===== config.mk =====
export PLATFORM = asap7
export DESIGN_NAME = pipe_reg
export DESIGN_NICKNAME = d
export VERILOG_FILES = /design/src/rtl/pipe_reg_pkg.sv /design/src/rtl/pipe_reg_bank.sv /design/src/rtl/pipe_reg.sv
export SDC_FILE = /design/constraint.sdc
export NUM_CORES = 1
export LEC_CHECK = 0
export BUFFER_PORTS_ARGS = -buffer_cell BUFx2_ASAP7_75t_R
export CELL_PAD_IN_SITES_DETAIL_PLACEMENT = 1
export CELL_PAD_IN_SITES_GLOBAL_PLACEMENT = 1
export CORE_ASPECT_RATIO = 1.1
export CORE_UTILIZATION = 46
export CORNER = BC
export CTS_CLUSTER_DIAMETER = 8
export DETAILED_ROUTE_END_ITERATION = 8
export HOLD_SLACK_MARGIN = 6.0
export MAX_ROUTING_LAYER = M5
export PLACE_DENSITY = 0.81
export SETUP_SLACK_MARGIN = 15.0
export SYNTH_ARGS = -nofsm -noshare
export SYNTH_HDL_FRONTEND = slang
export SYNTH_SLANG_ARGS = --single-unit

===== constraint.sdc =====
# times in ps, capacitances in fF
create_clock -name clk -period 420 [get_ports clk]
set_input_delay 42 -clock clk [delete_from_list [all_inputs] [get_ports clk]]
set_output_delay 42 -clock clk [all_outputs]
set_load 3 [all_outputs]

===== src/rtl/pipe_reg_pkg.sv =====
// pipe_reg_pkg: shared types and constants for the pipe_reg skid buffer.
// Holds the 2-bit FSM state encoding and the default payload width.
// No logic; imported by pipe_reg and pipe_reg_bank.
package pipe_reg_pkg;

  localparam int PIPE_REG_DEFAULT_WIDTH = 16;

  // EMPTY: nothing held; BUSY: main register valid; FULL: main and skid valid.
  typedef enum logic [1:0] {
    ST_EMPTY = 2'd0,
    ST_BUSY  = 2'd1,
    ST_FULL  = 2'd2
  } state_t;

endpackage : pipe_reg_pkg


===== src/rtl/pipe_reg_bank.sv =====
// pipe_reg_bank: WIDTH-bit data register with load enable.
// Latency: 1 cycle from i_load to o_q; holds o_q when i_load is low.
// Backpressure: none, the parent decides when to load.
// Ports: clk, rst (async active-low, loads RESET_VAL), i_load, i_d, o_q.
module pipe_reg_bank
  import pipe_reg_pkg::*;
#(
  parameter int               WIDTH     = PIPE_REG_DEFAULT_WIDTH,
  parameter logic [WIDTH-1:0] RESET_VAL = '0
) (
  input  logic             clk,
  input  logic             rst,
  input  logic             i_load,
  input  logic [WIDTH-1:0] i_d,
  output logic [WIDTH-1:0] o_q
);

  logic [WIDTH-1:0] r_q;

  always_ff @(posedge clk or negedge rst) begin
    if (!rst) begin
      r_q <= RESET_VAL;
    end else if (i_load) begin
      r_q <= i_d;
    end
  end

  assign o_q = r_q;

endmodule : pipe_reg_bank


===== src/rtl/pipe_reg.sv =====
// pipe_reg: 2-entry valid/ready skid buffer (main + skid register), flushable.
// Latency: 1 cycle accept-to-out_valid; full throughput when streaming.
// Backpressure: in_ready is a flop, low only in FULL; out_data stable while stalled.
// Ports: clk, rst (async active-low), in_valid/in_ready/in_data (upstream),
//        out_valid/out_ready/out_data (downstream), flush (sync squash),
//        err (X/Z on held state; live only when PIPE_REG_XCHECK_EN is defined,
//        otherwise tied low).
module pipe_reg
  import pipe_reg_pkg::*;
#(
  parameter int               WIDTH     = PIPE_REG_DEFAULT_WIDTH,
  parameter logic [WIDTH-1:0] RESET_VAL = '0
) (
  input  logic             clk,
  input  logic             rst,
  input  logic             in_valid,
  output logic             in_ready,
  input  logic [WIDTH-1:0] in_data,
  output logic             out_valid,
  input  logic             out_ready,
  output logic [WIDTH-1:0] out_data,
  input  logic             flush,
  output logic             err
);

  state_t           r_state;
  state_t           w_next_state;
  logic             r_in_ready;
  logic             r_out_valid;
  logic             w_in_xfer;
  logic             w_out_xfer;
  logic             w_load_main;
  logic             w_load_skid;
  logic [WIDTH-1:0] w_main_d;
  logic [WIDTH-1:0] w_main_q;
  logic [WIDTH-1:0] w_skid_q;

  assign w_in_xfer  = in_valid & r_in_ready;
  assign w_out_xfer = r_out_valid & out_ready;

  always_comb begin
    w_next_state = r_state;
    w_load_main  = 1'b0;
    w_load_skid  = 1'b0;
    case (r_state)
      ST_EMPTY: begin
        if (w_in_xfer) begin
          w_next_state = ST_BUSY;
          w_load_main  = 1'b1;
        end
      end
      ST_BUSY: begin
        if (w_in_xfer && w_out_xfer) begin
          w_load_main = 1'b1;
        end else if (w_in_xfer) begin
          w_next_state = ST_FULL;
          w_load_skid  = 1'b1;
        end else if (w_out_xfer) begin
          w_next_state = ST_EMPTY;
        end
      end
      ST_FULL: begin
        // in_ready is low here, so only the drain path can fire.
        if (w_out_xfer) begin
          w_next_state = ST_BUSY;
          w_load_main  = 1'b1;
        end
      end
      default: w_next_state = ST_EMPTY;
    endcase
    // Flush discards any same-cycle accept; the data registers keep their
    // contents but become invisible once the state is EMPTY.
    if (flush) begin
      w_next_state = ST_EMPTY;
      w_load_main  = 1'b0;
      w_load_skid  = 1'b0;
    end
  end

  // Main is refilled from skid when draining FULL, otherwise from upstream.
  assign w_main_d = (r_state == ST_FULL) ? w_skid_q : in_data;

  // Handshake outputs are registered copies of the next state so that both
  // come straight from flops; in_ready stays low in reset and rises on the
  // first edge after release.
  always_ff @(posedge clk or negedge rst) begin
    if (!rst) begin
      r_state     <= ST_EMPTY;
      r_in_ready  <= 1'b0;
      r_out_valid <= 1'b0;
    end else begin
      r_state     <= w_next_state;
      r_in_ready  <= (w_next_state != ST_FULL);
      r_out_valid <= (w_next_state != ST_EMPTY);
    end
  end

  pipe_reg_bank #(
    .WIDTH     (WIDTH),
    .RESET_VAL (RESET_VAL)
  ) u_main (
    .clk    (clk),
    .rst    (rst),
    .i_load (w_load_main),
    .i_d    (w_main_d),
    .o_q    (w_main_q)
  );

  pipe_reg_bank #(
    .WIDTH     (WIDTH),
    .RESET_VAL (RESET_VAL)
  ) u_skid (
    .clk    (clk),
    .rst    (rst),
    .i_load (w_load_skid),
    .i_d    (in_data),
    .o_q    (w_skid_q)
  );

  assign in_ready  = r_in_ready;
  assign out_valid = r_out_valid;
  assign out_data  = w_main_q;

`ifdef PIPE_REG_XCHECK_EN
  // Only entries that are currently valid are inspected; stale register
  // contents after a drain or flush are allowed to be anything.
  logic r_err;

  always_ff @(posedge clk or negedge rst) begin
    if (!rst) begin
      r_err <= 1'b0;
    end else begin
      r_err <= $isunknown(r_state) | $isunknown(r_in_ready) | $isunknown(r_out_valid)
             | (r_out_valid & $isunknown(w_main_q))
             | ((r_state == ST_FULL) & $isunknown(w_skid_q));
    end
  end

  assign err = r_err;
`else
  assign err = 1'b0;
`endif

endmodule : pipe_reg


==> results of run 1 <==
==> kinds of logic after synthesis <==
group                     after synthesis  synth area share (%)
AOI/OAI and AO/OA                      58                  22.3
buffers and inverters                  56                  11.3
and+or+nand+nor                        50                  19.8
DFF                                    36                  45.8
other                                   2                 0.293
xor gates and xnor gates                1                 0.538
==> routing by layer <==
metal	up-vias	track usage, %	routed length (um)
M7	-	-	0
M6	0	-	0
M5	0	2.28	19
M4	24	2.42	48
M3	112	14.5	281
M2	1138	17.3	225
M1	777	-	-
==> how the worst max path moves through the flow <==
stage | to | slack, ps | startpoint
after global placement | u_main.o_q[0] | 158 | r_state[1]
after floorplan | u_main.o_q[0] | 243 | r_state[1]
after global routing | u_main.o_q[9] | 138 | r_state[1]
after detailed placement | u_main.o_q[0] | 153 | r_state[1]
after CTS | u_main.o_q[0] | 149 | r_state[1]
final | u_main.o_q[9] | 146 | r_state[1]
==> worst reg2reg max path, delay by kind of cell (launching register included) <==
kind	cells	stage delay (ps)
buffers and inverters	2	57
and+or+nand+nor	1	71
AOI/OAI and AO/OA	2	94
DFF	1	42
==> cell type report <==
cell class | instances | area, sq um | share of cell area [%]
flip-flops and latches | 36 | 13.6 | 38.8
multi-input cells | 109 | 12.7 | 36.2
repair buffers | 40 | 2.95 | 8.38
well taps | 60 | 1.75 | 4.98
inverters | 38 | 1.74 | 4.94
tie cells | 37 | 1.62 | 4.60
clock buffers | 7 | 0.671 | 1.91
clock inverters | 1 | 0.0729 | 0.207
==> cells in the final DEF, fill, tap and decap left out, drive strengths merged <==
cell type	Yosys	layout
INV	38	39
AOI21	15	15
AND2	1	1
NAND3	1	1
NAND2	1	1
OR4	1	1
BUF	18	47
OAI21	13	13
XNOR2	1	1
AO22	1	1
AO21	10	10
AO31	3	3
OA21	15	15
AND3	3	3
AOI22	1	1
DFFASRHQN	36	36
AND5	13	13
TIEHI	1	36
TIELO	1	1
NOR2	1	1
OR3	29	29
==> power by group through the flow <==
stage	Sequential (mW)	Clock (mW)	Combinational, mW
finish	0.261	0.0816	0.230
global route	0.266	0.0856	0.241
CTS	0.262	0.0822	0.232
detailed placement	0.267	0	0.231
global placement	0.266	0	0.228
floorplan	0.258	0	0.191
==> sequential cells by signal (all words and copies together) (netlist names) <==
register	count
out_valid	1
in_ready	1
u_skid.o_q	16
r_state	2
u_main.o_q	16
==> metrics by stage <==
step / cells / utilization (%) / area (sq um)
3_3_place_gp: 320 / 55.8 / 34.4
3_5_place_dp: 320 / 55.8 / 34.4
2_1_floorplan: 238 / - / 31.3
6_report: 328 / 57.0 / 35.2
5_1_grt: 328 / 57.0 / 35.2
4_1_cts: 328 / 57.0 / 35.2
==> results.json, run 1 <==
{
  "status": "complete, no violations",
  "final_max_slew_viol_count": 0,
  "hold_path.class": "in2async",
  "clock.fmax_mhz": 3650,
  "synth_area_sq_um": 29.8,
  "setup_violations": 0,
  "clk_pin_slew_ps": 24,
  "ant_nets": 0,
  "drtIter0Drc": 16,
  "firstDrtPassIters": 2,
  "diodes": 0,
  "wl_per_cell_um": 1.75,
  "hold_viol_final": 0,
  "port_buffers": 38,
  "clock_path_buffers": 2,
  "grt_pass1_wl_um": 948,
  "synth_area_leaders": "DFFASRHQNx1 (46%), OR3x1 (8.5%), AOI21x1 (5.9%)",
  "synth_common_cells": "DFFASRHQNx1 (36), INVx1 (35), OR3x1 (29)",
  "switching_share_pct": 37.7,
  "gp_congestion": 0.571,
  "cp.buffers_inverters": 2,
  "vias": 2051,
  "fin_crit_ps": 274,
  "pwr-share-seq_pct": 45.6,
  "r2r_slack_ps": 146,
  "drive_above_1_share_pct": 29.1,
  "cts_buffers": 5,
  "netlist.area_leader.share_pct": 45.8,
  "syn_avg_cell_area_sq_um": 0.147,
  "r2r-start": "r_state[1]",
  "finClkSkew_ps": 3.58,
  "dp_slack_ps": 153,
  "cap_violations": 0,
  "htreeDepth": 2,
  "grt_pass1_vias": 1977,
  "ys_seq_area_share_pct": 45.8,
  "die-area_sq_um": 101,
  "crit_path_max_incr_delay_ps": 64,
  "p_leak_nw": 15.0,
  "grt.total_usage_pct": 9.69,
  "grt.overflow.total": 0,
  "viasPerCell": 6.25,
  "relSlewSlack_pct": 58.8,
  "holdBufCountCts": 0,
  "power_frac_comb_pct": 40.1,
  "dp_hpwl_um": 426,
  "grt_max_degree": 37,
  "fin_tns_setup_ps": 0,
  "cts_setup_buffers": 0,
  "fin_nets": 288,
  "end_kind": "register",
  "die_x_um": 9.68,
  "critical_path.top_delay_family": "compound AO/OA/AOI/OAI gates",
  "start_kind": "register",
  "cp_data_required_time_ps": 447,
  "fin_hold_ws_ps": 21.0,
  "p_int_uw": 357,
  "io_pins": 40,
  "cp.arrival_ps": 301,
  "worstPathMaxFanout": 24,
  "cts_tree": "done",
  "synth-main-ff-cell": "DFFASRHQNx1",
  "fin_ws_ps": 146,
  "fin_crit_sh_pct": 65.2,
  "tightest_slew_ps": 132,
  "irDropWorstVdd_uv": 2660,
  "start_util_pct": 48.3,
  "ys_async_sr_fraction_pct": 100,
  "nFillCells": 471,
  "criticalPathCategory": "reg2reg",
  "rsz0062_at_grt": "false",
  "slowest_stage": "NAND3x2",
  "yosysTopAreaCell": "DFFASRHQNx1",
  "rows": 30,
  "ys_warn_count": 1,
  "synth-seq-cells": 36,
  "area_growth_syn_to_layout_pct": 17.9,
  "die_y_um": 10.4,
  "path_cells": "BUFx3 -> INVx3 -> AO21x1 -> NAND3x2 -> OA21x2",
  "core_sq_um": 61.7,
  "cts-resized-gates": 0,
  "drc": 0,
  "synthesis.instances": 203,
  "power.total_uw": 573,
  "clock-sinks": 36,
  "crit_cells": 5,
  "switchingPower_uw": 216,
  "clock_power_share_pct": 14.2,
  "r2r-end": "u_main.o_q[9]",
  "clk_latency_ps": 39,
  "yosys.cell_types.count": 26,
  "cts_root_buf": "BUFx2",
  "powerDensity_mw_per_mm2": 16300,
  "r2r_cells": 5,
  "routed_wl_um": 575,
  "yosysMostFrequentCell": "DFFASRHQNx1"
}
Note: power is estimated with default switching activity, not from simulation.
==> run 2: changes to the inputs <==
--- a/config.mk
+++ b/config.mk
@@ -9,13 +9,13 @@
 export CELL_PAD_IN_SITES_DETAIL_PLACEMENT = 1
 export CELL_PAD_IN_SITES_GLOBAL_PLACEMENT = 1
 export CORE_ASPECT_RATIO = 1.1
-export CORE_UTILIZATION = 46
+export CORE_UTILIZATION = 41
 export CORNER = BC
 export CTS_CLUSTER_DIAMETER = 8
 export DETAILED_ROUTE_END_ITERATION = 8
 export HOLD_SLACK_MARGIN = 6.0
 export MAX_ROUTING_LAYER = M5
-export PLACE_DENSITY = 0.81
+export PLACE_DENSITY = 0.77
 export SETUP_SLACK_MARGIN = 15.0
 export SYNTH_ARGS = -nofsm -noshare
 export SYNTH_HDL_FRONTEND = slang
==> constraint.sdc (replaced) <==
# times in ps, capacitances in fF
create_clock -name clk -period 240 [get_ports clk]
set_input_delay 24 -clock clk [delete_from_list [all_inputs] [get_ports clk]]
set_output_delay 24 -clock clk [all_outputs]
set_load 3 [all_outputs]
==> run 2 against run 1 <==
Compared with the run above:
- global-route usage down 1.2 points
- worst hold slack worse by 13 ps
- clock-buffer cell count unchanged
- via count down 0.98%
- setup slack worse by 130 ps
- sequential cell count unchanged
- critical path type unchanged
- highest routed layer unchanged
==> results.json, run 2 (same netlist as run 1, synthesis figures left out) <==
{
  "irDropWorstVdd_uv": 5260,
  "drc": 0,
  "setup_violations": 0,
  "pwr-share-seq_pct": 45.5,
  "clk_latency_ps": 37,
  "p_leak_nw": 15.6,
  "switchingPower_uw": 369,
  "wl_m3_um": 264,
  "fin_util_pct": 51.4,
  "worstPathMaxFanout": 16,
  "htreeDepth": 2,
  "power.total_mw": 1.00,
  "cts_root_buf": "BUFx2",
  "routed_wl_um": 559,
  "nFillCells": 514,
  "fin_crit_ps": 219,
  "path_cells": "INVx3 -> OR4x1 -> NOR2x2 -> OA21x2",
  "finClkSkew_ps": 3.04,
  "port_buffers": 38,
  "cp.arrival_ps": 244,
  "fin_hold_ws_ps": 7.91,
  "final_cell_mix": "BUFx2 (47), DFFASRHQNx1 (36), TIEHIx1 (36), INVx1 (35), OR3x1 (29)",
  "start_util_pct": 42.6,
  "grt_max_degree": 37,
  "firstDrtPassIters": 3,
  "area_growth_syn_to_layout_pct": 20.6,
  "fin_crit_sh_pct": 91.2,
  "ant_nets": 0,
  "clk_pin_slew_ps": 23,
  "end_kind": "register",
  "grt.overflow.total": 0,
  "design_area_sq_um": 36.0,
  "viasPerCell": 5.97,
  "p_int_uw": 634,
  "dp_slack_ps": 27.1,
  "core_sq_um": 70.0,
  "critical_path.top_delay_family": "simple AND/OR/NAND/NOR gates",
  "slowest_stage": "DFFASRHQNx1",
  "final_max_slew_viol_count": 0,
  "clock-sinks": 36,
  "vias": 2031,
  "clock_power_share_pct": 13.6,
  "gp_congestion": 0.534,
  "fin_tns_setup_ps": 0,
  "cts_tree": "done",
  "criticalPathCategory": "reg2reg",
  "die-area_sq_um": 111,
  "switching_share_pct": 36.8,
  "cts_buffers": 5,
  "tightest_slew_ps": 119,
  "rsz0062_at_grt": "false",
  "diodes": 0,
  "multi_input_area_sq_um": 12.7,
  "drtIter0Drc": 19,
  "clock_path_buffers": 2,
  "power_frac_comb_pct": 40.9,
  "dp_cells": 329,
  "powerDensity_mw_per_mm2": 27900,
  "relSlewSlack_pct": 63.0,
  "fin_nets": 297,
  "regArea_sq_um": 13.6,
  "wl_m4_um": 42,
  "grt_pass1_vias": 1926,
  "drive_above_1_share_pct": 31.2,
  "hold_path.class": "in2reg",
  "grt_pass1_wl_um": 941,
  "die_y_um": 10.9,
  "wl_per_cell_um": 1.64,
  "cp_data_required_time_ps": 265,
  "final_common_cell": "BUFx2",
  "hold_viol_final": 0,
  "wl_m2_um": 226,
  "cts_setup_buffers": 0,
  "dp_hpwl_um": 438,
  "status": "complete, no violations",
  "start_kind": "register",
  "crit_path_max_incr_delay_ps": 67,
  "final_cell_count_no_fill": 340,
  "fin_ws_ps": 21.1,
  "grt.total_usage_pct": 8.51,
  "cp.buffers_inverters": 1,
  "rows": 32,
  "clock.fmax_mhz": 4570,
  "die_x_um": 10.1,
  "placedInstanceArea_sq_um": 35.0,
  "cap_violations": 0,
  "io_pins": 40
}
-- run 2: cell count changes in the layout (fill, tap and decap cells not counted) --
| cell | delta |
|---|---|
| BUFx3 | +5 |
| BUFx2 | +3 |
| BUFx12 | -1 |
| INVx3 | -1 |
| BUFx8 | +2 |
-- run 2: final cells by class --
cell class,instances,area share (%)
multi-input combinational,109,35.3
inverter,38,4.82
tap,64,5.19
tie,37,4.50
clock buffer,7,1.99
timing repair buffer,49,10.2
sequential,36,37.9
-- run 2: what timing repair did --
action                     in CTS  in global routing
hold endpoints to repair        6                  1
hold buffers                    3                  1
gates resized for setup         0                  0
setup endpoints to repair       0                  0
-- run 2: path summary, 6_finish.rpt --
check / startpoint / to / slack (ps) / depth (start not counted)
min in group asynchronous: rst / u_skid.o_q[11] / 11 / 2
max reg2reg: r_state[1] / u_skid.o_q[3] / 21 / 4
max in group asynchronous: rst / u_main.o_q[2] / 200 / 2
min: in_data[14] / u_skid.o_q[14] / 8 / 4
min reg2reg: u_skid.o_q[14] / u_skid.o_q[14] / 38 / 1
max: r_state[1] / u_skid.o_q[3] / 21 / 4
-- run 2: worst reg2reg max path, delay by kind of cell, from the launching register on --
family | cells | stage delay (ps)
DFF | 1 | 67
and+or+nand+nor | 2 | 91
buffers and inverters | 1 | 22
AOI/OAI and AO/OA | 1 | 26
-- run 2: power by group through the flow --
stage | clock network, mW | registers (mW) | logic (mW)
after detailed placement | 0 | 0.466 | 0.412
after CTS | 0.140 | 0.457 | 0.414
final | 0.136 | 0.456 | 0.410
after global routing | 0.145 | 0.463 | 0.432
after floorplan | 0 | 0.451 | 0.334
after global placement | 0 | 0.465 | 0.407
-- run 2: per-layer routing --
metal	up-vias	global-route usage, %	part of all wire, %
M7	-	-	0
M5	0	2.36	4.5
M4	26	2.02	7.5
M2	1099	15.4	40
M1	794	-	-
M3	112	12.3	47
M6	0	-	0
==> run 3: changes to the inputs <==
--- a/config.mk
+++ b/config.mk
@@ -6,7 +6,7 @@
 export NUM_CORES = 1
 export LEC_CHECK = 0
 export BUFFER_PORTS_ARGS = -buffer_cell BUFx2_ASAP7_75t_R
-export CELL_PAD_IN_SITES_DETAIL_PLACEMENT = 1
+export CELL_PAD_IN_SITES_DETAIL_PLACEMENT = 0
 export CELL_PAD_IN_SITES_GLOBAL_PLACEMENT = 1
 export CORE_ASPECT_RATIO = 1.1
 export CORE_UTILIZATION = 41
==> run 3 against run 2 <==
Compared with the run above:
- global-route usage is 0.27 points lower
- via count is 2.4% higher
- register-to-register slack better by 10 ps
- clock-buffer cell count is 1 higher
- highest routed layer unchanged
- non-clock buffer count is 4 higher
- largest power group unchanged
- clock skew hardly changed
- worst hold slack better by 0.43 ps
- die area stayed put
- sequential power hardly changed
- design area is 0.81% higher
- critical path depth stayed put
==> results.json, run 3 (same netlist as run 1, synthesis figures left out) <==
{
  "dp_slack_ps": 27.3,
  "ant_nets": 0,
  "powerDensity_mw_per_mm2": 27500,
  "r2r_cells": 4,
  "io_pins": 40,
  "relSlewSlack_pct": 63.8,
  "cts_tree": "done",
  "p_leak_nw": 15.9,
  "port_buffers": 38,
  "area_growth_syn_to_layout_pct": 21.6,
  "final_common_cell": "BUFx2",
  "fin_nets": 301,
  "clock_path_buffers": 2,
  "die-area_sq_um": 111,
  "die_y_um": 10.9,
  "irDropWorstVdd_uv": 4900,
  "worstPathMaxFanout": 16,
  "whs_path_depth": 3,
  "clk_pin_slew_ps": 24,
  "hold_path.class": "in2reg",
  "final_max_slew_viol_count": 0,
  "placedInstanceArea_sq_um": 35.0,
  "multi_input_area_sq_um": 12.7,
  "gp_congestion": 0.534,
  "cts_root_buf": "BUFx2",
  "vias": 2080,
  "design_area_sq_um": 36.3,
  "rows": 32,
  "grt.overflow.total": 0,
  "die_x_um": 10.1,
  "drc": 0,
  "setup_violations": 0,
  "fin_tns_setup_ps": 0,
  "cap_violations": 0,
  "m3_usage_pct": 11.1,
  "end_kind": "register",
  "tightest_slew_ps": 116,
  "cts_buffers": 5,
  "clock.fmax_mhz": 4790,
  "wl_m4_um": 52,
  "wl_m3_um": 255,
  "start_util_pct": 42.6,
  "grt.total_usage_pct": 8.24,
  "regArea_sq_um": 13.6,
  "fin_ws_ps": 31.2,
  "clock-sinks": 36,
  "firstDrtPassIters": 3,
  "fin_crit_sh_pct": 87.0,
  "viasPerCell": 6.03,
  "cp.arrival_ps": 234,
  "drtIter0Drc": 31,
  "htreeDepth": 2,
  "grt_max_degree": 37,
  "final_cell_mix": "BUFx2 (51), DFFASRHQNx1 (36), TIEHIx1 (36), INVx1 (35), OR3x1 (29)",
  "rsz0062_at_grt": "false",
  "clk_latency_ps": 38,
  "wl_per_cell_um": 1.59,
  "routed_wl_um": 548,
  "hold_viol_final": 0,
  "cp_data_required_time_ps": 266,
  "dp_hpwl_um": 417,
  "grt_pass1_wl_um": 899,
  "gr-max-usage-layer": "M2",
  "drive_above_1_share_pct": 32.4,
  "diodes": 0,
  "finClkSkew_ps": 2.99,
  "use_m4_pct": 2.10,
  "wl_m2_um": 219,
  "criticalPathCategory": "reg2reg",
  "status": "complete, no violations",
  "use_m2_pct": 15.8,
  "core_sq_um": 70.0,
  "nFillCells": 409,
  "start_kind": "register",
  "grt_pass1_vias": 1874,
  "fin_crit_ps": 209,
  "fin_util_pct": 51.8
}
-- run 3: changes by cell type in the layout (fill, tap and decap cells not counted) --
| cell | delta |
|---|---|
| BUFx2 | +4 |
| BUFx3 | +2 |
| BUFx8 | -1 |
-- run 3: per-layer routing --
metal / up-vias / share of wire, %
M7: - / 0
M5: 0 / 3.8
M2: 1129 / 40
M4: 29 / 9.5
M6: 0 / 0
M1: 803 / -
M3: 119 / 47
-- run 3: through the flow --
step | hold slack [ps] | std cells | power (mW)
2_1_floorplan | 7.10 | 238 | 0.785
3_3_place_gp | 38.2 | 329 | 0.872
3_5_place_dp | 37.8 | 329 | 0.875
4_1_cts | 6.67 | 340 | 1.00
5_1_grt | 6.73 | 345 | 1.03
6_report | 8.34 | 345 | 0.999
-- run 3: worst paths after layout --
check                               startpoint             end  slack, ps
worst min-delay path                 out_ready       out_valid          8
max in group asynchronous                  rst   u_main.o_q[4]        202
min in group asynchronous                  rst   u_skid.o_q[9]         14
worst min register to register  u_skid.o_q[14]  u_skid.o_q[14]         38
worst max register to register      r_state[1]   u_skid.o_q[4]         31
worst max-delay path                r_state[1]   u_skid.o_q[4]         31
-- run 3: worst max-delay path, stage by stage (launching register included) --
cell	delay [ps]
DFFASRHQNx1	59
INVx3	20
OR4x1	51
NOR2x2	37
OA21x2	25
-- run 3: what timing repair did --
action	in CTS	in global routing
setup buffers	0	2
resized for setup	0	0
endpoints found under the setup margin	0	9
hold buffers	3	3
hold endpoints to repair	7	3
-- run 3: power breakdown --
group	leakage [nW]	switching, mW	total, mW	internal [mW]
clock network	0.457	0.0732	0.130	0.0573
registers	4.34	0.0748	0.456	0.381
logic	11.1	0.223	0.412	0.189
total	15.9	0.371	0.999	0.628
-- run 3: final cells by class --
cell class,count,area share [%]
Clock buffer,8,1.89
Inverter,38,4.78
Multi-Input combinational cell,109,35.1
Sequential cell,36,37.6
Tap cell,64,5.15
Tie cell,37,4.46
Timing Repair Buffer,53,11.0
